==> src/rtl/alu4_arbiter.sv <==
// alu4_arbiter: shares one 4-bit ALU (ADD, SUB, AND, OR) between two requesters.
//
// Ports:
//   clk, rst                 rising-edge clock, synchronous active-high reset
//   req0_* / req1_*          command ports: valid, ready, a[3:0], b[3:0], op[1:0]
//                            op: 0=ADD, 1=SUB, 2=AND, 3=OR
//   rsp_valid, rsp_ready     registered response handshake
//   rsp_id, rsp_s, rsp_c     requester id, 4-bit result, carry flag
//   gnt_cnt0, gnt_cnt1       per-requester transfer counters (only when the
//                            ALU4_ARB_STATS_EN macro is defined)
//
// Handshake semantics (all ports): a beat transfers on a rising clk edge where
// valid and ready are both high. A requester keeps a/b/op stable while valid
// is high and ready is low; valid may drop at any time (no lock), and the
// arbiter re-evaluates the grant every cycle. The response register holds
// its contents while rsp_valid is high and rsp_ready is low.
//
// Arbitration is round-robin: on contention the requester that did not win
// the last transfer wins. last_grant resets to 1 so requester 0 wins first.

module alu4 (
  input  logic [3:0] a,
  input  logic [3:0] b,
  input  logic [1:0] op,
  output logic [3:0] s,
  output logic       c
);
  logic [4:0] sum;

  always_comb begin
    sum = 5'd0;
    s   = 4'd0;
    c   = 1'b0;
    case (op)
      2'd0: begin
        sum = {1'b0, a} + {1'b0, b};
        s   = sum[3:0];
        c   = sum[4];
      end
      2'd1: begin
        // Two's complement subtract; carry out = 1 means no borrow (a >= b).
        sum = {1'b0, a} + {1'b0, ~b} + 5'd1;
        s   = sum[3:0];
        c   = sum[4];
      end
      2'd2:    s = a & b;
      default: s = a | b;
    endcase
  end
endmodule

module alu4_arbiter (
  input  logic       clk,
  input  logic       rst,
  input  logic       req0_valid,
  output logic       req0_ready,
  input  logic [3:0] req0_a,
  input  logic [3:0] req0_b,
  input  logic [1:0] req0_op,
  input  logic       req1_valid,
  output logic       req1_ready,
  input  logic [3:0] req1_a,
  input  logic [3:0] req1_b,
  input  logic [1:0] req1_op,
  output logic       rsp_valid,
  input  logic       rsp_ready,
  output logic       rsp_id,
  output logic [3:0] rsp_s,
  output logic       rsp_c
`ifdef ALU4_ARB_STATS_EN
  ,
  output logic [7:0] gnt_cnt0,
  output logic [7:0] gnt_cnt1
`endif
);

  logic       last_grant;
  logic       can_accept;
  logic       gnt_valid;
  logic       gnt_id;
  logic       xfer;
  logic [3:0] sel_a;
  logic [3:0] sel_b;
  logic [1:0] sel_op;
  logic [3:0] alu_s;
  logic       alu_c;

  // The response register may be refilled in the same cycle it drains.
  assign can_accept = ~rsp_valid | rsp_ready;

  always_comb begin
    gnt_valid = req0_valid | req1_valid;
    if (req0_valid && req1_valid) gnt_id = ~last_grant;
    else                          gnt_id = ~req0_valid;
  end

  assign req0_ready = ~rst & can_accept & gnt_valid & ~gnt_id & req0_valid;
  assign req1_ready = ~rst & can_accept & gnt_valid &  gnt_id & req1_valid;
  assign xfer       = req0_ready | req1_ready;

  always_comb begin
    if (gnt_id) begin
      sel_a  = req1_a;
      sel_b  = req1_b;
      sel_op = req1_op;
    end else begin
      sel_a  = req0_a;
      sel_b  = req0_b;
      sel_op = req0_op;
    end
  end

  alu4 u_alu (
    .a  (sel_a),
    .b  (sel_b),
    .op (sel_op),
    .s  (alu_s),
    .c  (alu_c)
  );

  always_ff @(posedge clk) begin
    if (rst) begin
      rsp_valid  <= 1'b0;
      rsp_id     <= 1'b0;
      rsp_s      <= 4'd0;
      rsp_c      <= 1'b0;
      last_grant <= 1'b1;
    end else if (xfer) begin
      rsp_valid  <= 1'b1;
      rsp_id     <= gnt_id;
      rsp_s      <= alu_s;
      rsp_c      <= alu_c;
      last_grant <= gnt_id;
    end else if (rsp_valid && rsp_ready) begin
      // Drained with nothing to replace it; data bits are left as they were.
      rsp_valid <= 1'b0;
    end
  end

`ifdef ALU4_ARB_STATS_EN
  // Transfer counters wrap naturally at 8 bits.
  always_ff @(posedge clk) begin
    if (rst) begin
      gnt_cnt0 <= 8'd0;
      gnt_cnt1 <= 8'd0;
    end else begin
      if (req0_ready) gnt_cnt0 <= gnt_cnt0 + 8'd1;
      if (req1_ready) gnt_cnt1 <= gnt_cnt1 + 8'd1;
    end
  end
`else
  // No statistics counters in this build.
`endif

endmodule

==> config.mk <==
export PLATFORM = asap7
export DESIGN_NAME = alu4_arbiter
export DESIGN_NICKNAME = d
export VERILOG_FILES = /design/src/rtl/alu4_arbiter.sv
export SDC_FILE = /design/constraint.sdc
export NUM_CORES = 1
export LEC_CHECK = 0
export BUFFER_PORTS_ARGS = -buffer_cell BUFx3_ASAP7_75t_R
export CORE_MARGIN = 0.75
export CORE_UTILIZATION = 45
export CORNER = BC
export CTS_BUF_LIST = BUFx2_ASAP7_75t_R
export DETAILED_ROUTE_END_ITERATION = 7
export GPL_TIMING_DRIVEN = 0
export PLACE_DENSITY = 0.77
export SYNTH_ARGS = -nofsm -noshare
export SYNTH_HDL_FRONTEND = slang
export SYNTH_SLANG_ARGS = --single-unit
==> constraint.sdc <==
# times in ps, capacitances in fF
create_clock -name clk -period 350 [get_ports clk]
set_input_delay 35 -clock clk [delete_from_list [all_inputs] [get_ports clk]]
set_output_delay 35 -clock clk [all_outputs]
set_load 1 [all_outputs]
### Yosys cells after proc, flatten, opt, wreduce, memory -nomap -nowiden

Index checks and enable logic that the tools add are counted.

| storage, ports and cells | value |
|---|---|
| flip-flop bits (word level) | 8 |
| bits in latches | 0 |
| bits in writable memories | 0 |
| memory bits (read-only) | 0 |
| bits of input ports | 25 |
| output and inout bits | 9 |
| logic and storage cells | 39 |
| memories kept | 0 |

| cells by class | value |
|---|---|
| $add $sub $neg | 3 |
| multiply operators | 0 |
| divide/modulo/power cells | 0 |
| $lt $le $gt $ge | 0 |
| eq/ne operators | 2 |
| shift operators | 0 |
| multiplexer cells | 8 |
| bitwise operators | 17 |
| reductions and logical operators | 4 |

Operators by type and width:

| kind | count |
|---|---|
| 4-bit case mux with 3 select lines | 1 |
| 4-bit by 4-bit adder with 5-bit output | 2 |
| 4-bit 2-to-1 mux | 2 |
| 1-bit bitwise AND | 6 |
| 5-bit by 1-bit adder with 5-bit output (second input constant) | 1 |
| 1-bit NOT | 5 |
| 4-bit bitwise AND | 1 |
| 4-bit NOT | 1 |
| 4-bit bitwise OR | 1 |
| 1-bit 2-to-1 mux | 3 |
| 1-bit bitwise OR | 3 |
| 2-bit by 1-bit equality test with 1-bit output (second input constant) | 1 |
| 2-bit equality test (second input constant) | 1 |
| 1-bit logical AND | 2 |
| 2-bit zero test | 1 |
| 2-bit 2-to-1 mux | 1 |
| 1-bit case mux with 2 select lines | 1 |
| 2-bit nonzero test | 1 |

### Longest topological paths before layout

Gate-level depths: netlist of the first run.

| logic depth | value |
|---|---|
| depth after elaboration | 8 |
| gate-level depth with buffers | 12 |
| depth with buffers taken out | 11 |

### Modules after synthesis

Synthesis of the first run repeated with hierarchy kept, for this count alone.

| unflattened totals | value |
|---|---|
| cell total of the unflattened synthesis | 107 |
| area, all modules | 11.912 µm² |

Modules (own cells, without submodules):

| module | times used | cells an instance | area an instance (µm²) | seq. area each (µm²) |
|---|---|---|---|---|
| alu4_arbiter | 1 | 62 | 7.188 | 2.333 |
| alu4 | 1 | 45 | 4.724 | 0.000 |

### Worst setup path after synthesis of the first run

OpenSTA, ideal clock, no wires.

| path | value |
|---|---|
| path kind | reg2reg |
| from | reg last_grant |
| to | reg rsp_s[3] |
| setup time | 15.3 ps |
| arrival | 256.1 ps |
| data required time | 334.7 ps |
| setup slack | 78.6 ps |
| stages on the path, launching flop included | 12 |
| buffers on the path | 1 |
| period minus slack after synthesis | 271.4 ps |
| cells stage by stage | DFFHQNx1 NAND2x2 BUFx4f AND4x1 NOR2x2 MAJx2 MAJx2 FAx1 INVx1 OR3x1 AND4x1 AO32x2 |

| between the ends | value |
|---|---|
| cells in the longest elaborated chain, start to end | 7 |
| elaborated cells on any way between the ends | 21 |
| classes of those cells | add/sub: 3; eq/ne: 2; mux: 5; bitwise: 10; reduce/logical: 1 |

Ends and longest elaborated chain:

| element | line | RTL |
|---|---|---|
| start, declared | 77 | `logic last_grant;` |
| start signal, assigned | 133 | `last_grant <= gnt_id;` |
| 1-bit NOT (*) | 93 | `if (req0_valid && req1_valid) gnt_id = ~last_grant;` |
| 1-bit 2-to-1 mux (*) | 93 |  |
| 4-bit 2-to-1 mux | 102 | `if (gnt_id) begin` |
| 4-bit NOT | 42 | `sum = {1'b0, a} + {1'b0, ~b} + 5'd1;` |
| 4-bit by 4-bit adder with 5-bit output | 42 |  |
| 5-bit by 1-bit adder with 5-bit output | 42 |  |
| 4-bit case mux with 3 select lines | 34 | `case (op)` |
| end signal, assigned | 131 | `rsp_s <= alu_s;` |
| end, declared | 68 | `output logic [3:0] rsp_s,` |

Mark *: on every way between the ends. The rest lies on a longest branch, timed or not.
A chain may end at the register's enable or synchronous reset.

### Final worst setup path of the first run

Same ends and word-level chain as after synthesis.

==> results.sh, run 1 <==
export IMPL_worst_setup_path_start_kind="register"
export IMPL_hold_violations=0
export IMPL_r2r_start="last_grant$_SDFFE_PP1P_"
export IMPL_synth_commonest_cells="20 x INVx1, 14 x AND3x1, 11 x AO21x1"
export IMPL_finClkSkew_ps=1.47
export IMPL_netlist_area_um2=15.5
export IMPL_slew_headroom=0.845
export IMPL_arrival_ps=304
export IMPL_tns_ps=0
export IMPL_grt_pass1_wl_um=533
export IMPL_die_w_um=7.37
export IMPL_synth_top_area_share=0.151
export IMPL_place_ws_ps=63.6
export IMPL_r2r_end="rsp_s[3]$_SDFFE_PP0P_"
export IMPL_die_h_um=7.37
export IMPL_fillers=203
export IMPL_tritoncts="built"
export IMPL_yosys_warnings=1
export IMPL_slew_viol_final=0
export IMPL_wl_m4_um=29
export IMPL_ys_flop_type="DFFHQNx1"
export IMPL_clockRootBuffer="BUFx2"
export IMPL_final_nets=205
export IMPL_synth_largest_area_cell="DFFHQNx1"
export IMPL_num_vias=1340
export IMPL_cts_setup_buffers=0
export IMPL_clk_latency_ps=27
export IMPL_p_leak_nw=12.9
export IMPL_numCtsBuffers=3
export IMPL_criticalPathCategory="reg -> reg"
export IMPL_syn_nets=168
export IMPL_htreeDepth=1
export IMPL_rrSetupSlack_ps=66
export IMPL_drv_cap=0
export IMPL_irDropWorstVdd_mv=5.18
export IMPL_port_buffers=32
export IMPL_yosys_register_bits=8
export IMPL_stdcell_count=216
export IMPL_drc=0
export IMPL_synth_avg_cell_area_um2=0.111
export IMPL_wl_per_cell_um=1.43
export IMPL_synthToLayoutAreaGrowth_pct=27.4
export IMPL_ctsResizeCount=0
export IMPL_async_flop_share=0
export IMPL_final_setup_viol_count=0
export IMPL_critPathMaxFanout=10
export IMPL_start_util=0.468
export IMPL_tightest_slew_ps=49.6
export IMPL_yosysUniqueCellTypes=37
export IMPL_grt_setup_unrepaired="false"
export IMPL_drt_initial_drc_count=30
export IMPL_status="completed"
export IMPL_firstDrtPassIters=2
export IMPL_wl_m3_um=155
export IMPL_grt_ovfl_total=0
export IMPL_yosysMostFrequentCell="INVx1"
export IMPL_seq_area_um2=2.33
export IMPL_dp_cells=213
export IMPL_layout_setup_ws_ps=66.2
export IMPL_drt_wl_total_um=308
export IMPL_cts_hold_buf=0
export IMPL_min_path_type="in -> reg"
export IMPL_seq_area_frac_synth=0.151
export IMPL_antennaDiodeCount=0
export IMPL_io_pins=34
export IMPL_m2_length_um=117
export IMPL_multiInputGateArea_um2=11.3
export IMPL_rows=21
export IMPL_p_per_area_nw_per_um2=7790
export IMPL_place_gp_congestion=0.465
export IMPL_crit_path_end_kind="register"
export IMPL_grt_pass1_vias=1326
export IMPL_endpoint="rsp_s[3]$_SDFFE_PP0P_"
export IMPL_layout_drive_gt1_share=0.460
export IMPL_crit_start="last_grant$_SDFFE_PP1P_"
export IMPL_via_per_inst=6.20
export IMPL_fmax_mhz=3520
export IMPL_clock_path_buffers=2
export IMPL_clkSinkCount=8
export IMPL_rr_worst_depth=11
export IMPL_post_route_period_util=0.811
export IMPL_die_area_um2=54.2
export IMPL_hpwlAfterDp_um=269
export IMPL_grt_max_degree=11
export IMPL_core_um2=33.1
export IMPL_grt_usage=0.0771
export IMPL_synth_cells=139
export IMPL_ys_top_cells_by_area="DFFHQNx1 15%, AND3x1 7.9%, AO21x1 6.2%, INVx1 5.6%, AOI21x1 5.3%"
export IMPL_path_clk_slew_ps=11
export IMPL_finalCriticalPeriod_ps=284
export IMPL_ant_nets=0
export IMPL_required_ps=370
export IMPL_fin_util=0.597
[metal layers]
layer  part of all wire  vias to the layer above  GRT usage
M4                0.094                       12     0.0187
M3                 0.50                       92      0.172
M1                    -                      549          -
M5                0.016                        0     0.0128
M7                    0                        -          0
M6                    0                        0          0
M2                 0.38                      687      0.167
[how the worst min path moves through the flow]
stage | cells past startpoint | from | endpoint
after detailed placement | 1 | rsp_id$_SDFFE_PP0P_ | rsp_id$_SDFFE_PP0P_
after global routing | 2 | rst | rsp_valid$_SDFFE_PP0P_
final | 2 | rst | rsp_valid$_SDFFE_PP0P_
after floorplan | 1 | rsp_id$_SDFFE_PP0P_ | rsp_id$_SDFFE_PP0P_
after global placement | 1 | rsp_id$_SDFFE_PP0P_ | rsp_id$_SDFFE_PP0P_
after CTS | 2 | rst | rsp_valid$_SDFFE_PP0P_
[through the flow]
stage	area (µm²)	total power, mW	hold WS (ps)
3_3_place_gp	19.5	0.131	40.4
5_1_grt	19.7	0.159	20.0
4_1_cts	19.7	0.154	19.9
2_1_floorplan	15.5	0.110	39.1
3_5_place_dp	19.5	0.132	40.5
6_report	19.7	0.154	19.9
[placed cells by master, fill, tap and decap left out, types with 2 or more instances in the layout]
cell / Yosys / layout
AO21x2: 3 / 3
OA21x2: 8 / 8
AND2x2: 3 / 3
OR3x1: 8 / 8
NOR2x1: 6 / 6
OAI21x1: 2 / 2
AND3x2: 2 / 2
NOR2x2: 2 / 2
AND3x1: 14 / 14
DFFHQNx1: 8 / 8
FAx1: 4 / 4
OA211x2: 3 / 3
BUFx2: 2 / 5
OR2x2: 2 / 2
AOI211x1: 2 / 2
INVx1: 20 / 20
AND4x1: 5 / 5
MAJx2: 3 / 3
AOI21x1: 7 / 7
AO21x1: 11 / 11
BUFx3: 3 / 35
BUFx6f: 2 / 2
XNOR2x2: 4 / 4
AO221x1: 2 / 2
[report_power, final]
part / total, mW / internal [mW] / switching (mW)
clock network: 0.0229 / 0.0115 / 0.0115
registers: 0.0425 / 0.0402 / 0.00223
logic: 0.0883 / 0.0478 / 0.0405
total: 0.154 / 0.0996 / 0.0542
[critical path: stages (launching register included)]
cell and delay (ps):
DFFHQNx1 49, NAND2x2 26, BUFx4f 23, AND4x1 28
NOR2x2 13, MAJx2 21, MAJx2 21, FAx1 30
INVx1 9, OR3x1 11, AND4x1 21, AO32x2 21
[logic make-up (layout without fill, tap and decap cells)]
| logic type | Yosys count | in the layout | synth area share |
|---|---|---|---|
| simple gates | 46 | 46 | 0.285 |
| compound gates | 43 | 43 | 0.315 |
| buf+inv | 30 | 65 | 0.119 |
| flops | 8 | 8 | 0.151 |
| fa+ha+maj | 7 | 7 | 0.0782 |
| xor+xnor | 5 | 5 | 0.0518 |
[layout make-up]
cell class / count / share of cell area
sequential: 8 / 0.118
clock buffer: 3 / 0.0111
multi-input combinational: 101 / 0.574
buffer: 8 / 0.0414
timing repair buffer: 32 / 0.142
tap: 42 / 0.0621
inverter: 22 / 0.0517
[registers in the layout, summed over array words and instances, names as in the netlist]
register	count
rsp_valid	1
rsp_id	1
rsp_c	1
rsp_s	4
last_grant	1
Note: power is estimated with default switching activity, not from simulation.
==> run 2, diff against run 1 <==
Clock period 350 ps to 270 ps, I/O delays scaled along.
==> results.sh, run 2 (synthesis gave the netlist of run 1 again) <==
export IMPL_finClkSkew_ps=1.24
export IMPL_m2_usage=0.161
export IMPL_p_leak_nw=14.2
export IMPL_crit_path_frequent_cell="MAJx2"
export IMPL_required_ps=291
export IMPL_finalCriticalPeriod_ps=268
export IMPL_die_area_um2=54.2
export IMPL_grt_ovfl_total=0
export IMPL_drt_wl_total_um=326
export IMPL_tightest_slew_ps=45.0
export IMPL_gr_usage_m3=0.172
export IMPL_hpwlAfterDp_um=265
export IMPL_post_route_period_util=0.991
export IMPL_largest_register_ffs=4
export IMPL_core_um2=33.1
export IMPL_clockRootBuffer="BUFx2"
export IMPL_drc=0
export IMPL_wl_per_cell_um=1.44
export IMPL_die_h_um=7.37
export IMPL_htreeDepth=1
export IMPL_tritoncts="built"
export IMPL_clock_path_buffers=2
export IMPL_critPathMaxFanout=10
export IMPL_io_pins=34
export IMPL_critPathBufInv=2
export IMPL_synthToLayoutAreaGrowth_pct=34.3
export IMPL_p_per_area_nw_per_um2=9960
export IMPL_num_vias=1373
export IMPL_cts_hold_buf=0
export IMPL_status="completed"
export IMPL_ant_nets=0
export IMPL_worst_setup_path_start_kind="register"
export IMPL_gr_usage_m4=0.0203
export IMPL_grt_busiest_layer="M3"
export IMPL_slew_headroom=0.859
export IMPL_die_w_um=7.37
export IMPL_arrival_ps=288
export IMPL_numCtsBuffers=3
export IMPL_min_path_type="in -> reg"
export IMPL_grt_max_degree=11
export IMPL_place_gp_congestion=0.465
export IMPL_grt_pass1_wl_um=529
export IMPL_drv_cap=0
export IMPL_final_common_cell="BUFx3"
export IMPL_crit_chain="AO21x2 -> BUFx6f -> AND3x1 -> NOR2x2 -> MAJx2 -> MAJx2 -> FAx1 -> INVx1 -> OR3x1 -> AND4x1 -> AO32x2"
export IMPL_fmax_mhz=3740
export IMPL_via_per_inst=6.05
export IMPL_slew_viol_final=0
export IMPL_final_nets=216
export IMPL_hold_violations=0
export IMPL_final_setup_viol_count=0
export IMPL_grt_usage=0.0777
export IMPL_fin_util=0.629
export IMPL_path_delay_family="adder cells"
export IMPL_slowest_stage="DFFHQNx2"
export IMPL_top_register="rsp_s"
export IMPL_grt_pass1_vias=1311
export IMPL_rows=21
export IMPL_antennaDiodeCount=0
export IMPL_irDropWorstVdd_mv=5.18
export IMPL_path_clk_slew_ps=11
export IMPL_start_util=0.468
export IMPL_cpPeakStageDelay_ps=48
export IMPL_clk_latency_ps=28
export IMPL_layout_common_cells="45 x BUFx3, 20 x INVx1, 14 x AND3x1"
export IMPL_firstDrtPassIters=2
export IMPL_layout_drive_gt1_share=0.497
export IMPL_crit_path_end_kind="register"
export IMPL_design_area_um2=20.8
export IMPL_placed_cell_area_um2=19.5
export IMPL_port_buffers=32
export IMPL_drt_initial_drc_count=29
export IMPL_criticalPathCategory="reg -> reg"
export IMPL_clkSinkCount=8
export IMPL_grt_setup_unrepaired="true"
==> run 2: cell types whose count changed in the layout (fill, tap and decap cells not counted) <==
cell      before  now
BUFx4f         1    0
BUFx3         35   45
DFFHQNx1       8    7
DFFHQNx2       0    1
BUFx6f         2    4
==> run 2: layer usage <==
metal,wire (µm),vias to the layer above
M1,-,570
M2,122,703
M3,165,87
M4,32,13
M5,6,0
M6,0,0
M7,0,-
==> run 2: worst reg2reg max path: stages, from the launching register on <==
cell	delay, ps
DFFHQNx2	48
AO21x2	23
BUFx6f	16
AND3x1	25
NOR2x2	11
MAJx2	21
MAJx2	23
FAx1	32
INVx1	9
OR3x1	12
AND4x1	20
AO32x2	21
==> run 2: final timing paths <==
kind | to | slack [ps] | start | depth (start not counted)
setup / recovery | rsp_s[3]$_SDFFE_PP0P_ | 2 | last_grant$_SDFFE_PP1P_ | 11
hold reg to reg | rsp_id$_SDFFE_PP0P_ | 41 | rsp_id$_SDFFE_PP0P_ | 1
hold / removal | rsp_valid$_SDFFE_PP0P_ | 12 | rst | 2
setup reg to reg | rsp_s[3]$_SDFFE_PP0P_ | 2 | last_grant$_SDFFE_PP1P_ | 11
==> run 2: cell type report <==
class | count | area, µm²
fillers | 189 | 12.3
flip-flops and latches | 8 | 2.35
inverters | 22 | 1.02
well taps | 42 | 1.22
clock buffers | 3 | 0.219
plain buffers | 8 | 0.846
repair buffers | 43 | 3.82
multi-input cells | 101 | 11.3
==> run 2: metrics by stage <==
step | setup slack [ps] | power, mW | std cells | TNS (ps) | hold WS, ps
floorplan | -1.37 | 0.142 | 139 | -1.37 | 31.9
global placement | -12.8 | 0.169 | 213 | -16.0 | 40.4
detailed placement | -15.3 | 0.171 | 213 | -25.4 | 40.9
CTS | 0.0534 | 0.202 | 219 | 0 | 11.8
global route | -8.25 | 0.215 | 227 | -17.0 | 12.9
finish | 2.34 | 0.207 | 227 | 0 | 12.1
==> run 2: power by group <==
group	internal, mW	switching (mW)
Combinational	0.0672	0.0547
Sequential	0.0522	0.00278
Clock	0.0149	0.0153
==> run 2: repair_timing <==
item,4_1_cts,5_1_grt
resized for setup,2,0
endpoints found under the setup margin,3,2
cloned,0,0
pin swaps,2,12
setup buffers,3,8
==> run 3, diff against run 2 <==
--- a/config.mk
+++ b/config.mk
@@ -6,5 +6,5 @@
 export NUM_CORES = 1
 export LEC_CHECK = 0
-export BUFFER_PORTS_ARGS = -buffer_cell BUFx3_ASAP7_75t_R
+export BUFFER_PORTS_ARGS = -buffer_cell BUFx2_ASAP7_75t_R
 export CORE_MARGIN = 0.75
 export CORE_UTILIZATION = 45
==> constraint.sdc (replaced) <==
# times in ps, capacitances in fF
create_clock -name clk -period 270 [get_ports clk]
set_input_delay 13.5 -clock clk [delete_from_list [all_inputs] [get_ports clk]]
set_output_delay 13.5 -clock clk [all_outputs]
set_load 1 [all_outputs]
==> results.sh, run 3 (synthesis gave the netlist of run 1 again) <==
export IMPL_grt_usage=0.0768
export IMPL_placed_cell_area_um2=19.0
export IMPL_clkSinkCount=8
export IMPL_port_buffers=32
export IMPL_tightest_slew_ps=41.6
export IMPL_tritoncts="built"
export IMPL_clock_path_buffers=2
export IMPL_layout_setup_ws_ps=3.03
export IMPL_firstDrtPassIters=2
export IMPL_core_um2=33.1
export IMPL_p_per_area_nw_per_um2=9850
export IMPL_critPathMaxFanout=4
export IMPL_drc=0
export IMPL_design_area_um2=20.2
export IMPL_hold_violations=0
export IMPL_arrival_ps=288
export IMPL_cpPeakStageDelay_ps=50
export IMPL_wl_per_cell_um=1.41
export IMPL_min_path_type="in -> reg"
export IMPL_final_common_cell="BUFx2"
export IMPL_fmax_mhz=3750
export IMPL_slew_headroom=0.870
export IMPL_layout_drive_gt1_share=0.497
export IMPL_ant_nets=0
export IMPL_gr_usage_m3=0.167
export IMPL_via_per_inst=6.08
export IMPL_worst_setup_path_start_kind="register"
export IMPL_rows=21
export IMPL_top_register="rsp_s"
export IMPL_drt_wl_total_um=321
export IMPL_fillers=184
export IMPL_status="completed"
export IMPL_slowest_stage="DFFHQNx2"
export IMPL_finClkSkew_ps=1.57
export IMPL_numCtsBuffers=3
export IMPL_grt_ovfl_total=0
export IMPL_start_util=0.468
export IMPL_irDropWorstVdd_mv=5.50
export IMPL_grt_busiest_layer="M3"
export IMPL_grt_pass1_wl_um=519
export IMPL_die_area_um2=54.2
export IMPL_fin_hold_ws_ps=5.57
export IMPL_grt_setup_unrepaired="true"
export IMPL_grt_max_degree=11
export IMPL_p_leak_nw=13.4
export IMPL_die_h_um=7.37
export IMPL_antennaDiodeCount=0
export IMPL_hpwlAfterDp_um=260
export IMPL_path_delay_family="adder cells"
export IMPL_place_ws_ps=-14.1
export IMPL_required_ps=291
export IMPL_drt_initial_drc_count=27
export IMPL_io_pins=34
export IMPL_synthToLayoutAreaGrowth_pct=30.7
export IMPL_layout_common_cells="39 x BUFx2, 20 x INVx1, 14 x AND3x1"
export IMPL_final_setup_viol_count=0
export IMPL_criticalPathCategory="reg -> reg"
export IMPL_clk_latency_ps=28
export IMPL_crit_path_end_kind="register"
export IMPL_place_gp_congestion=0.466
export IMPL_slew_viol_final=0
export IMPL_m2_usage=0.161
export IMPL_finalCriticalPeriod_ps=267
export IMPL_die_w_um=7.37
export IMPL_crit_chain="NAND2x2 -> BUFx3 -> AND3x1 -> AO21x1 -> BUFx3 -> MAJx2 -> MAJx2 -> FAx1 -> INVx1 -> OR3x1 -> AND4x1 -> AO32x2"
export IMPL_grt_pass1_vias=1297
export IMPL_clockRootBuffer="BUFx2"
export IMPL_largest_register_ffs=4
export IMPL_drv_cap=0
export IMPL_final_nets=216
export IMPL_num_vias=1381
export IMPL_htreeDepth=1
export IMPL_critPathBufInv=3
export IMPL_post_route_period_util=0.989
export IMPL_path_clk_slew_ps=11
export IMPL_gr_usage_m4=0.0235
## run 3: cell count changes in the layout (fill, tap and decap cells not counted)
cell / delta
BUFx6f: -1
BUFx3: -33
BUFx2: +34
## run 3: through the flow
stage | setup TNS (ps) | instances | power [mW] | utilization
2_1_floorplan | -1.37 | 139 | 0.142 | -
3_3_place_gp | -15.7 | 213 | 0.164 | 0.576
3_5_place_dp | -22.5 | 213 | 0.166 | 0.576
4_1_cts | 0 | 220 | 0.196 | 0.593
5_1_grt | -10.4 | 227 | 0.207 | 0.612
6_report | 0 | 227 | 0.199 | 0.612
## run 3: worst paths after layout
check                                             start                      to  slack [ps]  cells after the start
worst max-delay path            last_grant$_SDFFE_PP1P_   rsp_s[3]$_SDFFE_PP0P_           3                     12
worst min-delay path                          rsp_ready  rsp_valid$_SDFFE_PP0P_           6                      3
worst max register to register  last_grant$_SDFFE_PP1P_   rsp_s[3]$_SDFFE_PP0P_           3                     12
worst min register to register      rsp_id$_SDFFE_PP0P_     rsp_id$_SDFFE_PP0P_          41                      1
## run 3: cell type report
type                            count  area [µm²]  area share
Tap cell                           42        1.22      0.0605
Inverter                           22        1.02      0.0504
Multi-Input combinational cell    101        11.3       0.559
Timing Repair Buffer               43        3.27       0.161
Sequential cell                     8        2.35       0.116
Buffer                              8       0.846      0.0418
Clock buffer                        3       0.219      0.0108
## run 3: metal layers
layer,wire [µm],vias to the layer above
M1,-,570
M2,120,704
M3,164,95
M4,32,12
M5,5,0
M6,0,0
M7,0,-
## run 3: power breakdown
group	total (mW)	leakage (nW)	internal, mW	switching (mW)
Clock	0.0296	0.130	0.0149	0.0147
Sequential	0.0551	1.27	0.0523	0.00282
Combinational	0.115	12.0	0.0610	0.0536
## run 3: worst register-to-register path, stage delays in order (launching register included)
cell and delay, ps:
DFFHQNx2 50, NAND2x2 19, BUFx3 16, AND3x1 18, AO21x1 12, BUFx3 17
MAJx2 19, MAJx2 20, FAx1 29, INVx1 9, OR3x1 12, AND4x1 20
AO32x2 21
## run 3: what timing repair did
| item | CTS | global route |
|---|---|---|
| hold buffers | 1 | 0 |
| pin swaps | 2 | 9 |
| setup buffers | 3 | 6 |
| endpoints found under the setup margin | 3 | 2 |
| gates resized for setup | 1 | 1 |
| endpoints found under the hold margin | 2 | 0 |
| cloned | 0 | 1 |
